### src/rtl/cmp_pkg.sv
// Shared types and constants for the cascaded magnitude comparator.
package cmp_pkg;

  localparam int unsigned SLICE_W = 4;

  typedef struct packed {
    logic lt;
    logic eq;
    logic gt;
  } cmp_flags_t;

  // Cascade seed at the LS slice: with nothing below it, the operands compare equal.
  localparam cmp_flags_t CMP_CASCADE_INIT = '{lt: 1'b0, eq: 1'b1, gt: 1'b0};

endpackage

### src/rtl/comp4_slice.sv
// One 4-bit 7485-style comparator slice; unequal nibbles decide, otherwise pass cascade-in.
module comp4_slice
  import cmp_pkg::*;
(
  input  logic [SLICE_W-1:0] a_i,
  input  logic [SLICE_W-1:0] b_i,
  input  cmp_flags_t         cas_i,
  output cmp_flags_t         flags_o
);

  always_comb begin
    flags_o = cas_i;
    if (a_i > b_i) begin
      flags_o = '{lt: 1'b0, eq: 1'b0, gt: 1'b1};
    end else if (a_i < b_i) begin
      flags_o = '{lt: 1'b1, eq: 1'b0, gt: 1'b0};
    end
  end

endmodule

### src/rtl/comp8_registered.sv
// Registered magnitude comparator built from a cascade of 4-bit slices; signed mode
// flips the operand MSBs so two's-complement order matches unsigned order.
module comp8_registered
  import cmp_pkg::*;
#(
  parameter int unsigned WIDTH = 8,
  parameter int unsigned SLICE = 4
) (
  input  logic             clk,
  input  logic             rst_n,
  input  logic             in_valid,
  input  logic             is_signed,
  input  logic [WIDTH-1:0] A,
  input  logic [WIDTH-1:0] B,
  output logic             out_valid,
  output logic             L,
  output logic             EQ,
  output logic             G
);

  localparam int unsigned NSLICE = WIDTH / SLICE;

  logic [WIDTH-1:0]        a_cmp;
  logic [WIDTH-1:0]        b_cmp;
  cmp_flags_t [NSLICE:0]   cas;
  cmp_flags_t              flags_q;
  logic                    out_valid_q;

  // Offset-binary: inverting the sign bit maps signed order onto unsigned order.
  assign a_cmp = {A[WIDTH-1] ^ is_signed, A[WIDTH-2:0]};
  assign b_cmp = {B[WIDTH-1] ^ is_signed, B[WIDTH-2:0]};

  assign cas[0] = CMP_CASCADE_INIT;

  for (genvar i = 0; i < NSLICE; i++) begin : g_slice
    comp4_slice u_slice (
      .a_i    (a_cmp[i*SLICE +: SLICE]),
      .b_i    (b_cmp[i*SLICE +: SLICE]),
      .cas_i  (cas[i]),
      .flags_o(cas[i+1])
    );
  end

  always_ff @(posedge clk or negedge rst_n) begin
    if (!rst_n) begin
      out_valid_q <= 1'b0;
      flags_q     <= '0;
    end else begin
      out_valid_q <= in_valid;
      if (in_valid) begin
        flags_q <= cas[NSLICE];
      end
    end
  end

  assign out_valid = out_valid_q;
  assign L         = flags_q.lt;
  assign EQ        = flags_q.eq;
  assign G         = flags_q.gt;

endmodule

### config.mk
export PLATFORM = asap7
export DESIGN_NAME = comp8_registered
export DESIGN_NICKNAME = d
export VERILOG_FILES = /design/src/rtl/cmp_pkg.sv /design/src/rtl/comp4_slice.sv /design/src/rtl/comp8_registered.sv
export SDC_FILE = /design/constraint.sdc
export NUM_CORES = 1
export LEC_CHECK = 0
export BUFFER_PORTS_ARGS = -buffer_cell BUFx2_ASAP7_75t_R
export CORE_AREA = 1 1 5.1 5.3
export CORNER = BC
export DETAILED_ROUTE_END_ITERATION = 16
export DIE_AREA = 0 0 6.1 6.3
export PLACE_DENSITY_LB_ADDON = 0.05
export SLEW_MARGIN = 25
export SYNTH_ARGS = -nofsm -noshare
export SYNTH_HDL_FRONTEND = slang
export SYNTH_SLANG_ARGS = --single-unit
### constraint.sdc
# times in ps, capacitances in fF
create_clock -name clk -period 370 [get_ports clk]
set_input_delay 37 -clock clk [delete_from_list [all_inputs] [get_ports clk]]
set_output_delay 37 -clock clk [all_outputs]
set_load 1 [all_outputs]
==> results of run 1 <==
==> state kept, by name (all words and copies together) (netlist names) <==
name	cells
EQ	1
L	1
out_valid	1
G	1
==> through the flow <==
stage / instance area (um2) / setup WS, ps / util, %
finish: 8.81 / 227 / 53.7
global route: 8.81 / 224 / 53.7
CTS: 8.81 / 226 / 53.7
floorplan: 6.04 / 223 / -
detailed placement: 8.59 / 201 / 52.4
global placement: 8.59 / 201 / 52.4
==> cell usage after synthesis <==
| cell type | n |
|---|---|
| AND2x2 | 3 |
| AND3x1 | 1 |
| AO21x1 | 1 |
| AO22x2 | 1 |
| AOI211x1 | 2 |
| AOI21x1 | 3 |
| DFFASRHQNx1 | 4 |
| INVx1 | 13 |
| MAJx2 | 1 |
| NAND2x1 | 3 |
| OA211x2 | 1 |
| OA33x2 | 1 |
| OAI21x1 | 1 |
| OAI22x1 | 1 |
| OR3x1 | 1 |
| OR4x1 | 2 |
| TIEHIx1 | 1 |
| XNOR2x2 | 2 |
| XOR2x2 | 6 |
==> where the power goes <==
group | switching [mW] | leakage [nW] | internal (mW)
clock | 0.00602 | 0.130 | 0.0106
sequential | 0.000794 | 0.470 | 0.0154
combinational | 0.0109 | 3.93 | 0.0145
==> cell families (layout without fill, tap and decap cells) <==
| family | count (synthesis) | after routing |
|---|---|---|
| adder cells (fa/ha/maj) | 1 | 1 |
| XOR/XNOR | 8 | 8 |
| flip-flops | 4 | 4 |
| buffers and inverters | 13 | 39 |
| AND/OR/NAND/NOR | 10 | 10 |
| other | 1 | 4 |
| AO/OA/AOI/OAI | 11 | 11 |
==> placed cells by master (no fill, tap or decap) <==
| master | synthesis | routed |
|---|---|---|
| OAI21x1 | 1 | 1 |
| AND2x2 | 3 | 3 |
| BUFx2 | 0 | 26 |
| OAI22x1 | 1 | 1 |
| DFFASRHQNx1 | 4 | 4 |
| TIEHIx1 | 1 | 4 |
| OA33x2 | 1 | 1 |
| AO22x2 | 1 | 1 |
| XOR2x2 | 6 | 6 |
| AND3x1 | 1 | 1 |
| AOI211x1 | 2 | 2 |
| NAND2x1 | 3 | 3 |
| AO21x1 | 1 | 1 |
| XNOR2x2 | 2 | 2 |
| AOI21x1 | 3 | 3 |
| INVx1 | 13 | 13 |
| OR4x1 | 2 | 2 |
| OA211x2 | 1 | 1 |
| MAJx2 | 1 | 1 |
| OR3x1 | 1 | 1 |
==> routing by layer <==
layer  up-vias  routed length (um)
M3          28                  43
M7           -                   0
M4          15                  12
M6           0                   0
M1         210                   -
M2         235                  32
M5           0                  15
==> how the worst max path moves through the flow <==
stage	from	slack, ps	endpoint	depth (start not counted)
4_1_cts	B[7]	226	G	6
3_5_place_dp	B[7]	201	G	6
5_1_grt	B[7]	224	EQ	6
6_report	B[7]	227	G	6
2_1_floorplan	B[6]	223	G	5
3_3_place_gp	B[7]	201	G	6
==> layout make-up <==
cell class	count	area, um2
tie cells	4	0.175
well taps	30	0.875
multi-input cells	30	3.78
fillers	107	7.60
repair buffers	23	1.68
flip-flops and latches	4	1.52
inverters	13	0.569
clock buffers	3	0.219
==> worst max-delay path: cells and delay by family <==
kind / cells / cell delay, ps
xor gates and xnor gates: 1 / 23
and+or+nand+nor: 3 / 68
buffers and inverters: 1 / 17
AOI/OAI and AO/OA: 1 / 18
==> flow_metrics.env, run 1 <==
export IMPL_cts_resized=0
export IMPL_regToRegEndpoint="L"
export IMPL_cp_arrival_ps=164
export IMPL_port_buffers=23
export IMPL_h_tree_depth=1
export IMPL_drt_wl_total_um=104
export IMPL_tightest_slew_ps=22.5
export IMPL_fin_cells=107
export IMPL_rsz0062_at_grt="no"
export IMPL_synth_xor_xnor_area_share_pct=21.7
export IMPL_yosysSeqAreaShare_pct=25.7
export IMPL_drc=0
export IMPL_placedCellCount=104
export IMPL_yosys_area_top_type_share_pct=25.7
export IMPL_drt_wirelength_per_cell_um=0.972
export IMPL_ir_drop_v=0.00169
export IMPL_io_pins=24
export IMPL_die_area_um2=38.4
export IMPL_final_max_slew_viol_count=0
export IMPL_setup_viol=0
export IMPL_yosys_area_top_type="DFFASRHQNx1"
export IMPL_critical_path_class="primary input to flip-flop"
export IMPL_grt_ovfl_total=0
export IMPL_m2_usage_pct=6.37
export IMPL_ys_ff_latch=4
export IMPL_layout_drive_gt1_share_pct=53.2
export IMPL_cts_tree="done"
export IMPL_synth_cells=48
export IMPL_synth_compound_area_share_pct=24.7
export IMPL_clk_path_buf_depth=2
export IMPL_totalPowerFinal_mw=0.0583
export IMPL_ant_nets=0
export IMPL_leakagePower_nw=4.54
export IMPL_cts_setup_buffers=0
export IMPL_fp_dieW_um=6.10
export IMPL_startpoint_type="primary input"
export IMPL_fmax_ghz=6.97
export IMPL_crit_slowest_cell="OR4x1"
export IMPL_cpPeakStageDelay_ps=29
export IMPL_synth_comb_area_leader="compound AO/OA/AOI/OAI gates"
export IMPL_path_cells="BUFx2 -> XOR2x2 -> OR4x1 -> OR4x1 -> AND2x2 -> AO22x2"
export IMPL_grt_pass1_wl_um=189
export IMPL_end_kind="flip-flop"
export IMPL_r2r_slack_ps=288
export IMPL_dp_hpwl_um=99.6
export IMPL_grt_pass1_vias=557
export IMPL_timing_rr_start="L"
export IMPL_drt_first_pass_iters=2
export IMPL_cts_hold_buf=0
export IMPL_gr_usage_all_layers_pct=3.85
export IMPL_critPathMaxFanout=5
export IMPL_n_antenna_cell=0
export IMPL_outcome="completed"
export IMPL_synth_cell_types=19
export IMPL_finalCriticalPeriod_ps=143
export IMPL_core_area_um2=16.4
export IMPL_start_util_pct=36.0
export IMPL_hold_viol_final=0
export IMPL_synth_area_um2=5.91
export IMPL_max_cap_violations=0
export IMPL_cts_made_buffers=3
export IMPL_synth_warnings=1
export IMPL_critPathRequiredTime_ps=390
export IMPL_p_per_area_mw_per_mm2=6620
export IMPL_yosys_top_cells_area="DFFASRHQNx1, XOR2x2, INVx1"
export IMPL_clock_sinks=4
export IMPL_fin_crit_sh_pct=38.8
export IMPL_m3_usage_pct=6.51
export IMPL_avgViaCountPerCell=4.56
export IMPL_clockRootBuffer="BUFx2"
export IMPL_nNetsFinal=99
export IMPL_clkLatencyLatePin_ps=25
export IMPL_reg2regPathDepth=2
export IMPL_dieHeight_um=6.30
export IMPL_synth_avg_cell_area_um2=0.123
export IMPL_use_m4_pct=1.95
export IMPL_setup_tns_ps=0
export IMPL_area_growth_pct=49.1
export IMPL_gp_congestion=0.477
export IMPL_synthSimpleGateAreaFrac_pct=15.3
export IMPL_vias=488
export IMPL_dr_first_iter_drc_count=5
export IMPL_hold_ws_ps=6.46
export IMPL_grt_max_degree=6
export IMPL_grt_most_used_layer="M3"
export IMPL_synth_adder_area_share_pct=2.22
export IMPL_slew_headroom_pct=93.0
export IMPL_clock_skew_ps=0
export IMPL_rows=15
export IMPL_crit_top_cell="OR4x1"
export IMPL_clk_pin_slew_ps=7
export IMPL_hold_class="primary input to async pin"
No activity file was read; power rests on OpenSTA's default activity.
==> run 2, diff against run 1 <==
Clock period 370 ps to 130 ps, I/O delays scaled along.
==> flow_metrics.env, run 2 (synthesis results as in run 1) <==
export IMPL_outcome="completed"
export IMPL_avgViaCountPerCell=4.34
export IMPL_end_kind="flip-flop"
export IMPL_final_cell_mix="BUFx2, INVx1, BUFx3"
export IMPL_p_per_area_mw_per_mm2=18300
export IMPL_timing_rr_start="L"
export IMPL_dp_hpwl_um=107
export IMPL_ant_nets=0
export IMPL_dr_first_iter_drc_count=7
export IMPL_grt_max_degree=5
export IMPL_gr_usage_all_layers_pct=4.08
export IMPL_r2r_slack_ps=48
export IMPL_drc=0
export IMPL_fmax_ghz=8.81
export IMPL_n_antenna_cell=0
export IMPL_crit_slowest_cell="OR4x1"
export IMPL_cts_made_buffers=3
export IMPL_tightest_slew_ps=22.8
export IMPL_dieHeight_um=6.30
export IMPL_drt_first_pass_iters=2
export IMPL_setup_tns_ps=0
export IMPL_post_dp_cell_area_um2=9.20
export IMPL_die_area_um2=38.4
export IMPL_path_cells="BUFx2 -> XOR2x2 -> OR4x1 -> OR4x1 -> AND2x2 -> AO22x2"
export IMPL_h_tree_depth=1
export IMPL_crit_top_cell="OR4x1"
export IMPL_cpPeakStageDelay_ps=29
export IMPL_max_cap_violations=0
export IMPL_port_buffers=23
export IMPL_placedCellCount=111
export IMPL_clk_pin_slew_ps=7
export IMPL_slew_headroom_pct=92.9
export IMPL_critPathMaxFanout=2
export IMPL_rsz0062_at_grt="no"
export IMPL_clkLatencyLatePin_ps=25
export IMPL_io_pins=24
export IMPL_reg2regPathDepth=2
export IMPL_hold_class="primary input to flip-flop"
export IMPL_regToRegEndpoint="L"
export IMPL_finalCriticalPeriod_ps=113
export IMPL_critical_path_class="primary input to flip-flop"
export IMPL_drt_wirelength_per_cell_um=0.966
export IMPL_drt_wl_total_um=113
export IMPL_clock_sinks=4
export IMPL_holdPathEnd="out_valid"
export IMPL_clk_path_buf_depth=2
export IMPL_gp_congestion=0.504
export IMPL_fp_dieW_um=6.10
export IMPL_cp_arrival_ps=133
export IMPL_startpoint_type="primary input"
export IMPL_worstHoldStart="in_valid"
export IMPL_timing_final_ws_setup_ps=16.5
export IMPL_design_area_um2=9.64
export IMPL_nNetsFinal=109
export IMPL_rows=15
export IMPL_layout_drive_gt1_share_pct=58.6
export IMPL_start_util_pct=36.0
export IMPL_fin_cells=117
export IMPL_final_max_slew_viol_count=0
export IMPL_ir_drop_v=0.00540
export IMPL_hold_viol_final=0
export IMPL_fin_crit_sh_pct=87.3
export IMPL_dp_worst_setup_slack_ps=-9.05
export IMPL_grt_ovfl_total=0
export IMPL_critPathRequiredTime_ps=150
export IMPL_grt_pass1_wl_um=200
export IMPL_clock_skew_ps=0
export IMPL_cts_tree="done"
export IMPL_final_common_cell="BUFx2"
export IMPL_holdPathStages=2
export IMPL_vias=508
export IMPL_cts_resized=0
export IMPL_area_growth_pct=63.2
export IMPL_core_area_um2=16.4
export IMPL_clockRootBuffer="BUFx2"
export IMPL_grt_pass1_vias=573
export IMPL_leakagePower_nw=5.12
export IMPL_setup_viol=0
## run 2: worst max-delay path: cells and delay by family
| family | cells | cell delay (ps) |
|---|---|---|
| AOI/OAI and AO/OA | 1 | 19 |
| buffers and inverters | 1 | 12 |
| and+or+nand+nor | 3 | 69 |
| xor gates and xnor gates | 1 | 20 |
## run 2: what timing repair did
action | CTS | global route
endpoints found under the setup margin | 0 | 0
setup buffers | 0 | 0
endpoints found under the hold margin | 6 | 0
hold buffers | 3 | 0
## run 2: power breakdown
group	total, mW	switching (mW)	internal (mW)
Sequential	0.0463	0.00232	0.0440
Combinational	0.0825	0.0331	0.0494
Clock	0.0472	0.0169	0.0303
Total	0.176	0.0523	0.124
## run 2: layout make-up
| class | instances | area, um2 |
|---|---|---|
| Multi-Input combinational cell | 30 | 3.78 |
| Tap cell | 30 | 0.875 |
| Inverter | 13 | 0.569 |
| Clock buffer | 3 | 0.219 |
| Sequential cell | 4 | 1.52 |
| Tie cell | 4 | 0.175 |
| Timing Repair Buffer | 33 | 2.51 |
| Fill cell | 107 | 6.77 |
## run 2: metal layers
layer,up-vias,wire length (um),global-route usage (%)
M1,230,-,-
M2,239,37,7.08
M3,26,50,7.00
M4,13,11,2.29
M5,0,13,4.03
M6,0,0,0
M7,-,0,0
## run 2: how the worst max path moves through the flow
stage / startpoint / cells past startpoint / to / slack, ps
finish: B[6] / 6 / G / 17
global route: A[7] / 6 / G / 15
CTS: B[6] / 6 / G / 16
detailed placement: B[6] / 6 / G / -9
global placement: B[6] / 6 / EQ / -8
floorplan: B[6] / 5 / G / 7
## run 2: per-stage QoR
step / utilization, % / total power, mW / hold slack (ps)
after floorplan: - / 0.0909 / -3.90
after global placement: 56.1 / 0.128 / 10.5
after global routing: 58.8 / 0.183 / 4.14
final: 58.8 / 0.176 / 4.37
after CTS: 58.8 / 0.177 / 4.03
after detailed placement: 56.1 / 0.128 / 10.5
==> run 3, diff against run 2 <==
==> constraint.sdc (replaced) <==
# times in ps, capacitances in fF
create_clock -name clk -period 130 [get_ports clk]
set_input_delay 39 -clock clk [delete_from_list [all_inputs] [get_ports clk]]
set_output_delay 39 -clock clk [all_outputs]
set_load 1 [all_outputs]
==> flow_metrics.env, run 3 (synthesis results as in run 1) <==
export IMPL_path_cells="BUFx6f -> XOR2x2 -> OR4x1 -> OR4x1 -> AND2x2 -> AOI21x1"
export IMPL_fmax_ghz=7.37
export IMPL_cp_arrival_ps=146
export IMPL_cts_tree="done"
export IMPL_drt_wl_total_um=115
export IMPL_hold_class="primary input to async pin"
export IMPL_multi_input_area_um2=3.78
export IMPL_n_antenna_cell=0
export IMPL_layout_drive_gt1_share_pct=58.1
export IMPL_hold_ws_ps=7.94
export IMPL_dieHeight_um=6.30
export IMPL_core_area_um2=16.4
export IMPL_setup_viol=2
export IMPL_violations="setup timing"
export IMPL_drc=0
export IMPL_drt_wirelength_per_cell_um=0.991
export IMPL_h_tree_depth=1
export IMPL_gr_usage_all_layers_pct=4.30
export IMPL_clk_pin_slew_ps=7
export IMPL_p_per_area_mw_per_mm2=18200
export IMPL_clkPwrFrac_pct=26.0
export IMPL_area_growth_pct=72.6
export IMPL_max_cap_violations=0
export IMPL_crit_family="simple AND/OR/NAND/NOR gates"
export IMPL_final_common_cell="BUFx2"
export IMPL_grt_pass1_wl_um=209
export IMPL_clkLatencyLatePin_ps=25
export IMPL_slew_headroom_pct=93.6
export IMPL_timing_final_ws_setup_ps=-5.62
export IMPL_io_pins=24
export IMPL_dr_first_iter_drc_count=2
export IMPL_rsz0062_at_grt="yes"
export IMPL_grt_max_degree=5
export IMPL_start_util_pct=36.0
export IMPL_design_area_um2=10.2
export IMPL_outcome="finished, violations left"
export IMPL_final_max_slew_viol_count=0
export IMPL_wl_m3_um=53
export IMPL_fp_dieW_um=6.10
export IMPL_critPathBufInv=1
export IMPL_power_switching_mw=0.0536
export IMPL_port_buffers=23
export IMPL_grt_pass1_vias=602
export IMPL_cpPeakStageDelay_ps=29
export IMPL_clockRootBuffer="BUFx2"
export IMPL_comb_power_share_pct=49.0
export IMPL_use_m4_pct=2.18
export IMPL_ir_drop_v=0.00426
export IMPL_gp_congestion=0.487
export IMPL_m2_usage_pct=7.53
export IMPL_post_dp_cell_area_um2=9.20
export IMPL_critPathMaxFanout=2
export IMPL_finalCriticalPeriod_ps=136
export IMPL_critical_path_class="primary input to flip-flop"
export IMPL_avgViaCountPerCell=4.56
export IMPL_end_kind="flip-flop"
export IMPL_crit_top_cell="OR4x1"
export IMPL_critPathRequiredTime_ps=140
export IMPL_ant_nets=0
export IMPL_wl_m2_um=37
export IMPL_clock_sinks=4
export IMPL_internal_power_mw=0.132
export IMPL_vias=529
export IMPL_cts_made_buffers=3
export IMPL_hold_viol_final=0
export IMPL_drt_first_pass_iters=2
export IMPL_crit_slowest_cell="OR4x1"
export IMPL_dp_hpwl_um=105
export IMPL_fill_cells=108
export IMPL_grt_ovfl_total=0
export IMPL_grt_most_used_layer="M3"
export IMPL_leakagePower_nw=5.86
export IMPL_seqCellArea_um2=1.52
export IMPL_seq_power_share_pct=25.0
export IMPL_startpoint_type="primary input"
export IMPL_clk_path_buf_depth=2
export IMPL_die_area_um2=38.4
export IMPL_m4_length_um=12
export IMPL_swShare_pct=29.0
export IMPL_fin_crit_sh_pct=104
export IMPL_nNetsFinal=108
export IMPL_m3_usage_pct=7.89
export IMPL_tightest_slew_ps=20.3
export IMPL_final_cell_mix="BUFx2, INVx1, BUFx3"
export IMPL_rows=15
export IMPL_clock_skew_ps=0
## run 3: layout make-up
| class | instances | share of cell area (%) |
|---|---|---|
| tie | 4 | 1.72 |
| inverter | 13 | 5.58 |
| tap | 30 | 8.58 |
| multi-input combinational | 30 | 37.1 |
| clock buffer | 3 | 2.15 |
| sequential | 4 | 14.9 |
| timing repair buffer | 32 | 30.0 |
## run 3: metrics by stage
stage	power [mW]	cells	util (%)	setup slack [ps]	setup TNS, ps
2_1_floorplan	0.0910	51	-	-18.0	-42.8
4_1_cts	0.185	116	61.3	-6.99	-13.9
3_5_place_dp	0.127	111	56.1	-35.1	-94.6
6_report	0.185	116	62.1	-5.62	-11.2
3_3_place_gp	0.127	111	56.1	-34.1	-92.8
5_1_grt	0.193	116	62.1	-8.01	-17.4
## run 3: per-layer routing
metal,vias to the layer above,share of wire (%)
M3,30,46
M7,-,0
M1,228,-
M6,0,0
M2,256,32
M4,15,10
M5,0,10
## run 3: final timing paths
path	slack [ps]	cells after the start	start	end
max in group asynchronous	111	1	rst_n	G
hold / removal	8	1	rst_n	out_valid
setup / recovery	-6	6	B[6]	EQ
hold reg to reg	49	2	EQ	EQ
min in group clk	18	1	in_valid	out_valid
setup reg to reg	46	2	L	L
## run 3: power groups by stage
stage	Sequential, mW	Combinational, mW	Clock (mW)
after detailed placement	0.0468	0.0803	0
after CTS	0.0463	0.0896	0.0489
after global placement	0.0468	0.0800	0
final	0.0462	0.0908	0.0482
after floorplan	0.0465	0.0445	0
after global routing	0.0464	0.0953	0.0512
## run 3: timing repair
item / CTS / global route
resized for setup: 20 / 5
endpoints found under the setup margin: 3 / 3
pin swaps: 7 / 3
hold buffers: 0 / 0
setup buffers: 2 / 0
